`config.mk`:
```
export PLATFORM = asap7
export DESIGN_NAME = pipelined_cla_adder
export DESIGN_NICKNAME = d
export VERILOG_FILES = /design/src/rtl/adder_pkg.sv /design/src/rtl/cla_slice.sv /design/src/rtl/pipelined_cla_adder.sv
export SDC_FILE = /design/constraint.sdc
export NUM_CORES = 1
export LEC_CHECK = 0
export BUFFER_PORTS_ARGS = -buffer_cell BUFx2_ASAP7_75t_R
export CAP_MARGIN = 20
export CORE_ASPECT_RATIO = 0.75
export CORE_UTILIZATION = 30
export CORNER = WC
export CTS_CLUSTER_SIZE = 40
export DETAILED_ROUTE_END_ITERATION = 10
export PLACE_DENSITY = 0.51
export SLEW_MARGIN = 20
export SYNTH_ARGS = -nofsm -noshare
export SYNTH_HDL_FRONTEND = slang
export SYNTH_HIERARCHICAL = 1
export SYNTH_MINIMUM_KEEP_SIZE = 0
export SYNTH_SLANG_ARGS = --single-unit
```
`constraint.sdc`:
```
# times in ps, capacitances in fF
create_clock -name clk -period 1920 [get_ports clk]
set_clock_uncertainty 20 [all_clocks]
set_input_delay 96 -clock clk [delete_from_list [all_inputs] [get_ports clk]]
set_output_delay 96 -clock clk [all_outputs]
set_load 5 [all_outputs]
```
`src/rtl/adder_pkg.sv`:
```
// rtl/adder_pkg.sv - shared sizing helpers for the pipelined CLA adder
package adder_pkg;

  function automatic int slice_width(input int width, input int stages);
    return width / stages;
  endfunction

  function automatic bit split_ok(input int width, input int stages);
    return (stages >= 1) && (stages <= width) && (width % stages == 0);
  endfunction

endpackage

```
`src/rtl/cla_slice.sv`:
```
// rtl/cla_slice.sv - combinational carry-lookahead slice of SW bits
module cla_slice #(
  parameter int SW = 16
) (
  input  logic [SW-1:0] a,
  input  logic [SW-1:0] b,
  input  logic          cin,
  output logic [SW-1:0] s,
  output logic          cout,
  output logic          c_msb
);

  logic [SW-1:0] g;
  logic [SW-1:0] p;
  logic [SW:0]   c;

  // Each carry is its own flattened g/p expression, so no carry waits on its neighbour.
  always_comb begin
    logic acc;
    acc = cin;
    g = a & b;
    p = a ^ b;
    c = '0;
    for (int i = 0; i <= SW; i++) begin
      acc = cin;
      for (int j = 0; j < i; j++) begin
        acc = g[j] | (p[j] & acc);
      end
      c[i] = acc;
    end
  end

  assign s     = p ^ c[SW-1:0];
  assign cout  = c[SW];
  assign c_msb = c[SW-1];

endmodule

```
`src/rtl/pipelined_cla_adder.sv`:
```
// rtl/pipelined_cla_adder.sv - pipelined carry-lookahead adder/subtractor with valid/ready
module pipelined_cla_adder
  import adder_pkg::*;
#(
  parameter int WIDTH  = 64,
  parameter int STAGES = 4
) (
  input  logic             clk,
  input  logic             rst_n,
  input  logic             in_valid,
  output logic             in_ready,
  input  logic [WIDTH-1:0] a,
  input  logic [WIDTH-1:0] b,
  input  logic             cin,
  input  logic             sub,
  output logic             out_valid,
  input  logic             out_ready,
  output logic [WIDTH-1:0] sum,
  output logic             cout,
  output logic             ovf
);

  localparam int SW = slice_width(WIDTH, STAGES);

  if (!split_ok(WIDTH, STAGES)) begin : g_bad_split
    $error("pipelined_cla_adder: WIDTH must be a positive multiple of STAGES");
  end

  logic [WIDTH-1:0]  b_eff;
  logic              c_init;
  logic [STAGES-1:0] v_all;
  logic [STAGES-1:0] adv;
  logic              ovf_q;

  assign b_eff  = sub ? ~b : b;
  assign c_init = sub | cin;

  // A stage may load when it or any stage downstream of it has a hole, or the sink drains.
  always_comb begin : ready_chain
    logic chain;
    chain = out_ready;
    adv   = '0;
    for (int k = STAGES - 1; k >= 0; k--) begin
      chain  = chain | ~v_all[k];
      adv[k] = chain;
    end
  end

  assign in_ready = adv[0];

  for (genvar k = 0; k < STAGES; k++) begin : g_stage
    localparam int LO = k * SW;
    localparam int OW = WIDTH - LO;

    logic             v_q;
    logic             c_q;
    logic [LO+SW-1:0] s_q;
    logic [LO+SW-1:0] nxt_s;
    logic             src_v;
    logic             src_c;
    logic [OW-1:0]    op_a;
    logic [OW-1:0]    op_b;
    logic [SW-1:0]    sl_s;
    logic             sl_cout;
    logic             sl_cmsb;

    if (k == 0) begin : g_src
      assign src_v = in_valid;
      assign src_c = c_init;
      assign op_a  = a;
      assign op_b  = b_eff;
      assign nxt_s = sl_s;
    end else begin : g_src
      assign src_v = g_stage[k-1].v_q;
      assign src_c = g_stage[k-1].c_q;
      assign op_a  = g_stage[k-1].g_ops.a_q;
      assign op_b  = g_stage[k-1].g_ops.b_q;
      assign nxt_s = {sl_s, g_stage[k-1].s_q};
    end

    cla_slice #(.SW(SW)) u_slice (
      .a     (op_a[SW-1:0]),
      .b     (op_b[SW-1:0]),
      .cin   (src_c),
      .s     (sl_s),
      .cout  (sl_cout),
      .c_msb (sl_cmsb)
    );

    always_ff @(posedge clk or negedge rst_n) begin
      if (!rst_n) begin
        v_q <= 1'b0;
        c_q <= 1'b0;
        s_q <= '0;
      end else if (adv[k]) begin
        v_q <= src_v;
        if (src_v) begin
          c_q <= sl_cout;
          s_q <= nxt_s;
        end
      end
    end

    // Only operand slices not yet consumed travel further down the pipe.
    if (k < STAGES - 1) begin : g_ops
      logic [OW-SW-1:0] a_q;
      logic [OW-SW-1:0] b_q;

      always_ff @(posedge clk or negedge rst_n) begin
        if (!rst_n) begin
          a_q <= '0;
          b_q <= '0;
        end else if (adv[k] && src_v) begin
          a_q <= op_a[OW-1:SW];
          b_q <= op_b[OW-1:SW];
        end
      end
    end

    if (k == STAGES - 1) begin : g_last
      always_ff @(posedge clk or negedge rst_n) begin
        if (!rst_n) begin
          ovf_q <= 1'b0;
        end else if (adv[k] && src_v) begin
          ovf_q <= sl_cout ^ sl_cmsb;
        end
      end
    end

    assign v_all[k] = v_q;
  end

  assign out_valid = v_all[STAGES-1];
  assign sum       = g_stage[STAGES-1].s_q;
  assign cout      = g_stage[STAGES-1].c_q;
  assign ovf       = ovf_q;

endmodule
```
Word level (Yosys, flattened, before mapping)
Index checks and enable logic that the tools add are counted.
{"block": "totals", "ff_bits": 361, "out_inout_bits": 68, "wordCells": 179}
{"block": "classes", "muxes": 1, "n_bitwise": 151, "n_reduce_logical": 8}
{"cell": "$xor A16 B16 Y16", "n": 8}
{"cell": "$or A1 B1 Y1", "n": 69}
{"cell": "$and A1 B1 Y1", "n": 64}
{"cell": "$and A16 B16 Y16", "n": 4}
{"cell": "$mux W64", "n": 1}
{"cell": "$not A64 Y64", "n": 1}
{"cell": "$reduce_and A2 Y1", "n": 4}
{"cell": "$logic_and A1 B1 Y1", "n": 4}
{"cell": "$not A1 Y1", "n": 4}
{"cell": "$xor A1 B1 Y1", "n": 1}

Depth between registers and ports, before layout
Gate-level depths: netlist of run 1.
{"block": "logic_depth", "ltp_word": 35, "ltp_mapped": 37, "ltp_nobuf": 36}

By module
Netlist of run 1, hierarchy kept.
{"mod": "pipelined_cla_adder", "n_inst": 1, "cells_each": 1465, "area_per_inst_um2": 241.401}
{"mod": "cla_slice", "n_inst": 4, "cells_each": 48, "area_per_inst_um2": 5.599}

Least setup slack after synthesis of run 1
OpenSTA, ideal clock, no wires.
{"block": "synth_timing", "path_kind": "input to register", "start": "in sub", "end": "reg g_stage[0].s_q[15]", "arrival_time_ps": 1397.4, "required_time_ps": 1865.5, "slack_ps": 468.2, "cell_stages": 37, "path_buffers": 3, "path_cell_list": "BUFx2 -> BUFx2 -> BUFx2 -> OR2x2 -> FAx1 -> INVx3 -> FAx1 -> INVx3 -> FAx1 -> INVx3 -> FAx1 -> INVx3 -> FAx1 -> INVx3 -> FAx1 -> INVx3 -> FAx1 -> INVx3 -> FAx1 -> INVx3 -> FAx1 -> INVx3 -> FAx1 -> INVx3 -> FAx1 -> INVx3 -> FAx1 -> INVx3 -> FAx1 -> INVx3 -> FAx1 -> INVx3 -> FAx1 -> INVx3 -> FAx1 -> INVx3 -> AO21x1"}
{"element": "from (decl)", "line_no": "pipelined_cla_adder.sv:15", "source": "input logic sub,"}
{"element": "$or A1 B1 Y1", "line_no": "pipelined_cla_adder.sv:36", "source": "assign c_init = sub | cin;"}
{"element": "net c_init", "line_no": "pipelined_cla_adder.sv:30", "source": "logic c_init;"}
{"element": "$and A1 B1 Y1", "line_no": "cla_slice.sv:27", "source": "acc = g[j] | (p[j] & acc);"}
{"element": "$or A1 B1 Y1", "line_no": "cla_slice.sv:27"}
{"element": "$and A1 B1 Y1", "line_no": "cla_slice.sv:27"}
{"element": "$or A1 B1 Y1", "line_no": "cla_slice.sv:27"}
{"element": "$and A1 B1 Y1", "line_no": "cla_slice.sv:27"}
{"element": "$or A1 B1 Y1", "line_no": "cla_slice.sv:27"}
{"element": "[19 not listed]"}
{"element": "$or A1 B1 Y1", "line_no": "cla_slice.sv:27"}
{"element": "$and A1 B1 Y1", "line_no": "cla_slice.sv:27"}
{"element": "$or A1 B1 Y1", "line_no": "cla_slice.sv:27"}
{"element": "$and A1 B1 Y1", "line_no": "cla_slice.sv:27"}
{"element": "$or A1 B1 Y1", "line_no": "cla_slice.sv:27"}
{"element": "net g_stage[0].sl_cmsb", "line_no": "pipelined_cla_adder.sv:65", "source": "logic sl_cmsb;"}
{"element": "$xor A16 B16 Y16", "line_no": "cla_slice.sv:33", "source": "assign s = p ^ c[SW-1:0];"}
{"element": "net g_stage[0].nxt_s[15]", "line_no": "pipelined_cla_adder.sv:58", "source": "logic [LO+SW-1:0] nxt_s;"}
{"element": "to (signal assigned)", "line_no": "pipelined_cla_adder.sv:99", "source": "s_q <= nxt_s;"}
{"element": "to (decl)", "line_no": "pipelined_cla_adder.sv:57", "source": "logic [LO+SW-1:0] s_q;"}
The timed path passes the listed nets, and every way through them passes these cells.
A chain may end at the register's enable or synchronous reset.

Worst setup path in the final report of run 1
{"block": "layout_timing", "start": "reg g_stage[2].g_ops.b_q[0]", "end": "reg ovf_q, in the netlist ovf"}
{"block": "layout_via", "elab_chain_cells": 34}
{"element": "from (decl)", "line_no": "pipelined_cla_adder.sv:107", "source": "logic [OW-SW-1:0] b_q;"}
{"element": "from (signal assigned)", "line_no": "pipelined_cla_adder.sv:115", "source": "b_q <= op_b[OW-1:SW];"}
{"element": "$xor A16 B16 Y16", "line_no": "cla_slice.sv:22", "source": "p = a ^ b;"}
{"element": "$and A1 B1 Y1", "line_no": "cla_slice.sv:27"}
{"element": "$or A1 B1 Y1 (*)", "line_no": "cla_slice.sv:27"}
{"element": "$and A1 B1 Y1 (*)", "line_no": "cla_slice.sv:27"}
{"element": "$or A1 B1 Y1 (*)", "line_no": "cla_slice.sv:27"}
{"element": "$and A1 B1 Y1 (*)", "line_no": "cla_slice.sv:27"}
{"element": "$or A1 B1 Y1 (*)", "line_no": "cla_slice.sv:27"}
{"element": "$and A1 B1 Y1 (*)", "line_no": "cla_slice.sv:27"}
{"element": "[20 not listed]"}
{"element": "$or A1 B1 Y1 (*)", "line_no": "cla_slice.sv:27"}
{"element": "$and A1 B1 Y1 (*)", "line_no": "cla_slice.sv:27"}
{"element": "$or A1 B1 Y1 (*)", "line_no": "cla_slice.sv:27"}
{"element": "net g_stage[3].sl_cmsb", "line_no": "pipelined_cla_adder.sv:65"}
{"element": "$and A1 B1 Y1 (*)", "line_no": "cla_slice.sv:27"}
{"element": "$or A1 B1 Y1 (*)", "line_no": "cla_slice.sv:27"}
{"element": "net g_stage[3].sl_cout", "line_no": "pipelined_cla_adder.sv:64", "source": "logic sl_cout;"}
{"element": "$xor A1 B1 Y1 (*)", "line_no": "pipelined_cla_adder.sv:125", "source": "ovf_q <= sl_cout ^ sl_cmsb;"}
{"element": "to (signal assigned)", "line_no": "pipelined_cla_adder.sv:125"}
{"element": "to (decl)", "line_no": "pipelined_cla_adder.sv:33", "source": "logic ovf_q;"}
The timed path passes the listed nets; every way through them passes the cells marked *.

==> impl_results.md, run 1 <==
* GR Util All Layers at 7.19%
* Ys Warns at 36
* Drt total wl at between 5000 and 6000 um
* Crit path launch type: flop
* CTS tree: built
* Final-layout fill cell count at between 4000 and 5000
* Multi-input gate area at 98.6 sq um
* Crit path required time at 2001 ps
* Inserted Diodes at 0
* WHS at about 11 ps
* Post-synthesis xor/xnor area fraction at 3.95%
* Max Clock Freq at ~740 MHz
* DP HPWL at 3900 um
* Peak supply drop at 0.625 mV
* Cells after Synth at 1657
* Initial Utilization at between 30% and 40%
* RD Place Congestion at 0.537
* CP Data Arrival Time at 1425 ps
* CTS Buffer Depth at 3
* Sw power at 0.251 mW
* Hold_sp: b[28]
* Sequential share of the synthesized area at approximately 52%
* Total number of vias at 16901
* RSZ-0062 raised after global routing: no
* Rel. slew slack at roughly 25%
* FP Rows at 94
* Slowest CP cell: DFFASRHQNx1
* Root Buffer: BUFx8
* Worst Hold End: g_stage[0].g_ops.b_q[12]
* # DRC at 0
* Post-Syn Area per Cell at 0.159 sq um
* Sequential Power Share at about 41%
* Num Clock Sinks at roughly 360
* Worst setup EP type: flop
* DIE HEIGHT at 27.7 um
* Part of the power in combinational logic at 39.7%
* Tightest Pin Transition at 239 ps
* Die width at 36.2 um
* Post-DR vias/cell at 6.75
* Clock power share at 19.6%
* WHS Path Cells at 3
* Status: complete, no violations
* Synth top area share at between 50% and 60%
* Cell taking the most area after synthesis: DFFASRHQNx1
* Overflow after GRT at 0
* Post-synthesis adder-cell area fraction at 4.95%
* DR WL/cell at 2.39 um
* Worst reg2reg endpoint: ovf
* Number of synthesized register bits at 361
* Complex-gate fraction of the synthesized area at 22.4%
* Setup_tns at 0 ps
* Worst-path fanout max at 2
* Initial DRC count at 349
* Switch share at 36.1%
* Setup violations, final at 0
* Largest family of logic cells by synthesized area: compound AO/OA/AOI/OAI gates
* Worst-skew pair later-pin latency at about 140 ps
* Reg2reg path depth at 36
* Placed cell area at 293 sq um
* Top cells by area, synth: DFFASRHQNx1 52%, AOI21x1 12%, OA21x2 7.0%, FAx1 5.0%, AND3x1 3.7%
* Critical path class: reg2reg
* Hold Path Class: in2reg
* Mapped Area at 264 sq um
* Fin worst setup slack at 576 ps
* Netlist cell types at 28
* Fin area at 312 sq um
* CTS H-Tree Depth at 1
* Period minus WS final at roughly 1300 ps
* Critical Path Start: g_stage[2].g_ops.b_q[0]
* Pwr/cell area at around 2200 mW/mm^2
* Leakage power at 2690 nW
* I/O pin cnt at 202
* Reg2Reg Launch Point: g_stage[2].g_ops.b_q[0]
* Register area at 137 sq um
* Dpl ws at between 400 and 500 ps
* Area Growth Syn to Fin at 18.2%
* Post-route insts no fill at 2505
* Slew Viols, Final at 0
* Tcrit/Tclk final at ~70%
* Fraction of layout cells with a size suffix above 1 at 34.6%
* Hold Vio Cnt, Final at 0
* CTS Buf Count at 22
* Initial DRT Pass Iterations at 4
* Reg2Reg Setup Slack at 576 ps
* Max Cap Viol at 0
* Antenna Nets Post-Route at 0
* First-pass GRT wire length at 9290 um
* Largest net degree at the start of global routing at 84
* Core footprint at 868 sq um
* Max incr delay on CP at between 80 and 90 ps
* Number of global-route vias before repair at 16271
* Die ar. at 0.00100 sq mm
* Placed cells at around 2400
* Port Buffer Count at 201
* Fin nets at 2451
* Pint at approximately 0.44 mW
* Fraction of the mapped netlist area in simple logic gates at 6.01%
* Clk pin slew, worst setup/hold paths at 24 ps
-- power groups by stage --
stage / Combinational, mW / Clock (mW) / Sequential, mW
3_3_place_gp: 0.273 / 0 / 0.287
4_1_cts: 0.278 / 0.139 / 0.284
3_5_place_dp: 0.275 / 0 / 0.287
5_1_grt: 0.293 / 0.145 / 0.287
6_report: 0.276 / 0.136 / 0.283
2_1_floorplan: 0.230 / 0 / 0.281
-- critical path, delay by kind of cell, from the launching register on --
kind	cells	cell delay [ps]
adders and majority gates	16	741
and+or+nand+nor	1	23
AOI/OAI and AO/OA	1	31
DFF	1	89
buffers and inverters	17	355
xor gates and xnor gates	1	50
-- cell families after synthesis --
| group | Yosys count |
|---|---|
| other | 1 |
| XOR/XNOR | 65 |
| buffers and inverters | 437 |
| AO/OA/AOI/OAI | 551 |
| flip-flops | 361 |
| AND/OR/NAND/NOR | 178 |
| adder cells (fa/ha/maj) | 64 |
-- state kept, by name, summed over array words and instances (netlist names) --
register and count:
out_valid 1, cout 1, g_stage.c_q 3, g_stage.v_q 3, g_stage.g_ops.b_q 96, g_stage.g_ops.a_q 96, sum 64, ovf 1
g_stage.s_q 96
-- metal layers --
metal | part of all wire (%) | routed length [um] | vias up | GRT usage (%)
M6 | 0 | 0 | 0 | 0
M5 | 3.0 | 180 | 0 | 1.13
M1 | - | - | 5972 | -
M7 | 0 | 0 | - | 0
M2 | 44 | 2620 | 9988 | 18.8
M3 | 46 | 2760 | 786 | 13.9
M4 | 7.1 | 423 | 155 | 1.49
-- synth_stat cells (all sizes together) --
master / instances
DFFASRHQN: 361
INV: 313
AOI21: 272
OA21: 180
BUF: 124
AND3: 113
AO21: 98
FA: 64
OR3: 51
XOR2: 33
XNOR2: 32
NAND2: 4
NOR2: 3
AND2: 2
OR2: 2
NOR3: 1
OAI21: 1
OR4: 1
OR5: 1
TIEHI: 1
-- timing repair --
item | 4_1_cts | 5_1_grt
endpoints found under the hold margin | 120 | 10
setup buffers | 0 | 0
hold buffers | 97 | 4
-- stage by stage --
stage,power [mW],util [%]
4_1_cts,0.700,35.7
6_report,0.695,35.9
5_1_grt,0.724,35.9
3_5_place_dp,0.562,33.8
2_1_floorplan,0.511,-
3_3_place_gp,0.560,33.8
-- worst max path at each step --
stage                         end  slack (ps)  cells past startpoint
3_3_place_gp   g_stage[0].s_q[15]         473                     35
2_1_floorplan  g_stage[0].s_q[15]         468                     37
6_report                      ovf         576                     36
5_1_grt        g_stage[2].s_q[47]         503                     35
3_5_place_dp   g_stage[0].s_q[15]         481                     35
4_1_cts                       ovf         557                     36
-- cells in the final DEF, fill, tap and decap left out, types with 4 or more instances in the layout --
master / n
DFFASRHQNx1: 361
TIEHIx1: 361
BUFx2: 305
AOI21x1: 272
INVx1: 184
OA21x2: 180
INVx3: 132
AND3x1: 113
AO21x1: 69
FAx1: 64
OR3x1: 51
XOR2x2: 33
XNOR2x2: 32
AO21x2: 29
BUFx16f: 22
BUFx8: 10
BUFx3: 9
BUFx5: 8
BUFx6f: 4
-- final cells by class --
type                            instances  area share, %
Clock inverter                          8          0.220
Sequential cell                       361           43.9
Tie cell                              361           5.06
Tap cell                              236           2.21
Inverter                              313           5.60
Clock buffer                           32           2.68
Timing Repair Buffer                  336           8.71
Multi-Input combinational cell        858           31.6
Note: power is estimated with default switching activity, not from simulation.
==> run 2: changes to the inputs <==
clock period = 1350 ps   (was 1920 ps; I/O delays follow)
==> impl_results.md, run 2 (synthesis gave the netlist of run 1 again) <==
* GR peak layer: M2
* Setup violations, final at 0
* Worst-skew pair later-pin latency at 136 ps
* Fin nets at 2579
* Largest net degree at the start of global routing at between 80 and 90
* WP buf/inv at 17
* Tcrit/Tclk final at approximately 100%
* Sw power at around 0.36 mW
* Critical path class: reg2reg
* Port Buffer Count at 201
* DP HPWL at 3980 um
* Initial DRT Pass Iterations at 3
* Cell family with most CP delay: adder cells
* M2 Use GR at 18.9%
* GR Util All Layers at 7.29%
* Period minus WS final at 1340 ps
* Commonest non-fill, non-tap cell in the layout: BUFx2
* CTS Buf Count at 22
* Part of the power in combinational logic at roughly two fifths
* Setup_tns at 0 ps
* Worst setup EP type: flop
* Crit path required time at roughly 1400 ps
* Pwr/cell area at 3120 mW/mm^2
* Hold Path Class: in2async
* Num Clock Sinks at ~360
* Area Growth Syn to Fin at 21.8%
* CTS tree: built
* Inserted Diodes at 0
* Hold Vio Cnt, Final at 0
* Crit path launch type: flop
* M3 Usage GRT at 14.4%
* Antenna Nets Post-Route at 0
* CTS Buffer Depth at 3
* Pint at ~0.64 mW
* First-pass GRT wire length at approximately 9500 um
* Slowest CP cell: FAx1
* Die width at 36.2 um
* RD Place Congestion at 0.549
* Fraction of layout cells with a size suffix above 1 at 38.3%
* M4 Track Usage GR at under 10%
* Max incr delay on CP at 96 ps
* Max Clock Freq at about 750 MHz
* Core footprint at roughly 870 sq um
* RSZ-0062 raised after global routing: yes
* Clk pin slew, worst setup/hold paths at 25 ps
* Placed cell area at 294 sq um
* CTS H-Tree Depth at 1
* Slew Viols, Final at 0
* Root Buffer: BUFx8
* Overflow after GRT at 0
* Largest regs: g_stage.g_ops.a_q x96, g_stage.g_ops.b_q x96, g_stage.s_q x96
* DR WL/cell at 2.30 um
* DIE HEIGHT at 27.7 um
* Worst-path fanout max at 2
* Die ar. at 0.00100 sq mm
* Number of global-route vias before repair at 16907
* Sequential Power Share at 40.1%
* CP Data Arrival Time at 1421 ps
* I/O pin cnt at 202
* Initial Utilization at 30.4%
* Most frequent cells in the layout: 426 x BUFx2, 361 x DFFASRHQNx1, 361 x TIEHIx1
* Drt total wl at ~6100 um
* Peak supply drop at 0.993 mV
* Clock power share at 19.7%
* Rel. slew slack at between 20% and 30%
* Initial DRC count at a little over 400
* Max Cap Viol at 0
* Status: complete, no violations
* Total number of vias at approximately 17000
* Switch share at around 36%
* FP Rows at 94
* Tightest Pin Transition at between 200 and 300 ps
* # DRC at 0
* Post-DR vias/cell at roughly 6.6
* Fin area at between 300 and 400 sq um
* Leakage power at between 2000 and 3000 nW
-- run 2: cell count changes in the layout (fill, tap and decap cells not counted), moves of 2 or more --
cell    before  now
BUFx10       2    9
BUFx2      305  426
BUFx12       2    0
BUFx6f       4    6
BUFx5        8   12
INVx1      184  180
BUFx3        9   11
INVx2        0    4
INVx3      132  130
-- run 2: path summary, 6_finish.rpt --
kind	startpoint	endpoint	slack, ps	cells after the start
hold reg to reg	g_stage[2].s_q[28]	sum[28]	50	1
setup reg to reg	g_stage[2].g_ops.b_q[0]	sum[63]	10	35
hold / removal	rst_n	g_stage[0].g_ops.a_q[6]	5	4
setup / recovery	g_stage[2].g_ops.b_q[0]	sum[63]	10	35
max in group asynchronous	rst_n	g_stage[0].s_q[10]	1054	7
min in group clk	b[22]	g_stage[0].g_ops.b_q[6]	6	4
-- run 2: final cells by class --
class                      instances  area, sq um
timing repair buffer             464         36.3
fill                            4194          546
tap                              236         6.88
tie                              361         15.8
inverter                         313         17.5
clock inverter                     6        0.554
clock buffer                      34         8.78
multi-input combinational        858         98.6
sequential                       361          137
-- run 2: per-layer routing --
metal  part of all wire [%]  wire length (um)
M2                       44              2670
M3                       47              2850
M4                      6.0               365
M5                      2.9               174
M6                        0                 0
M7                        0                 0
-- run 2: metrics by stage --
stage               utilization (%)  hold WS (ps)  std cells  setup slack (ps)  power (mW)
global placement               33.8          62.6       2360             -80.1       0.796
detailed placement             33.9          62.8       2364             -71.8       0.799
global route                   37.0         0.154       2633             -49.9        1.04
finish                         37.0          5.04       2633              9.52        1.00
CTS                            36.8        0.0863       2622             -9.06        1.01
floorplan                         -          19.3       2017             -33.5       0.727
-- run 2: timing repair --
| item | CTS | global route |
|---|---|---|
| hold buffers | 216 | 3 |
| cloned | 0 | 0 |
| endpoints found under the setup margin | 3 | 6 |
| pin swaps | 1 | 1 |
| hold endpoints to repair | 175 | 3 |
| setup buffers | 2 | 1 |
-- run 2: worst min-delay path: stages --
cell   delay, ps
BUFx2         19
BUFx2         23
BUFx8         33
BUFx8         63
-- run 2: power by group through the flow --
| stage | Clock (mW) | Combinational, mW | Sequential (mW) |
|---|---|---|---|
| floorplan | 0 | 0.328 | 0.399 |
| global placement | 0 | 0.388 | 0.407 |
| detailed placement | 0 | 0.391 | 0.408 |
| CTS | 0.201 | 0.404 | 0.403 |
| global route | 0.209 | 0.425 | 0.407 |
| finish | 0.198 | 0.402 | 0.402 |
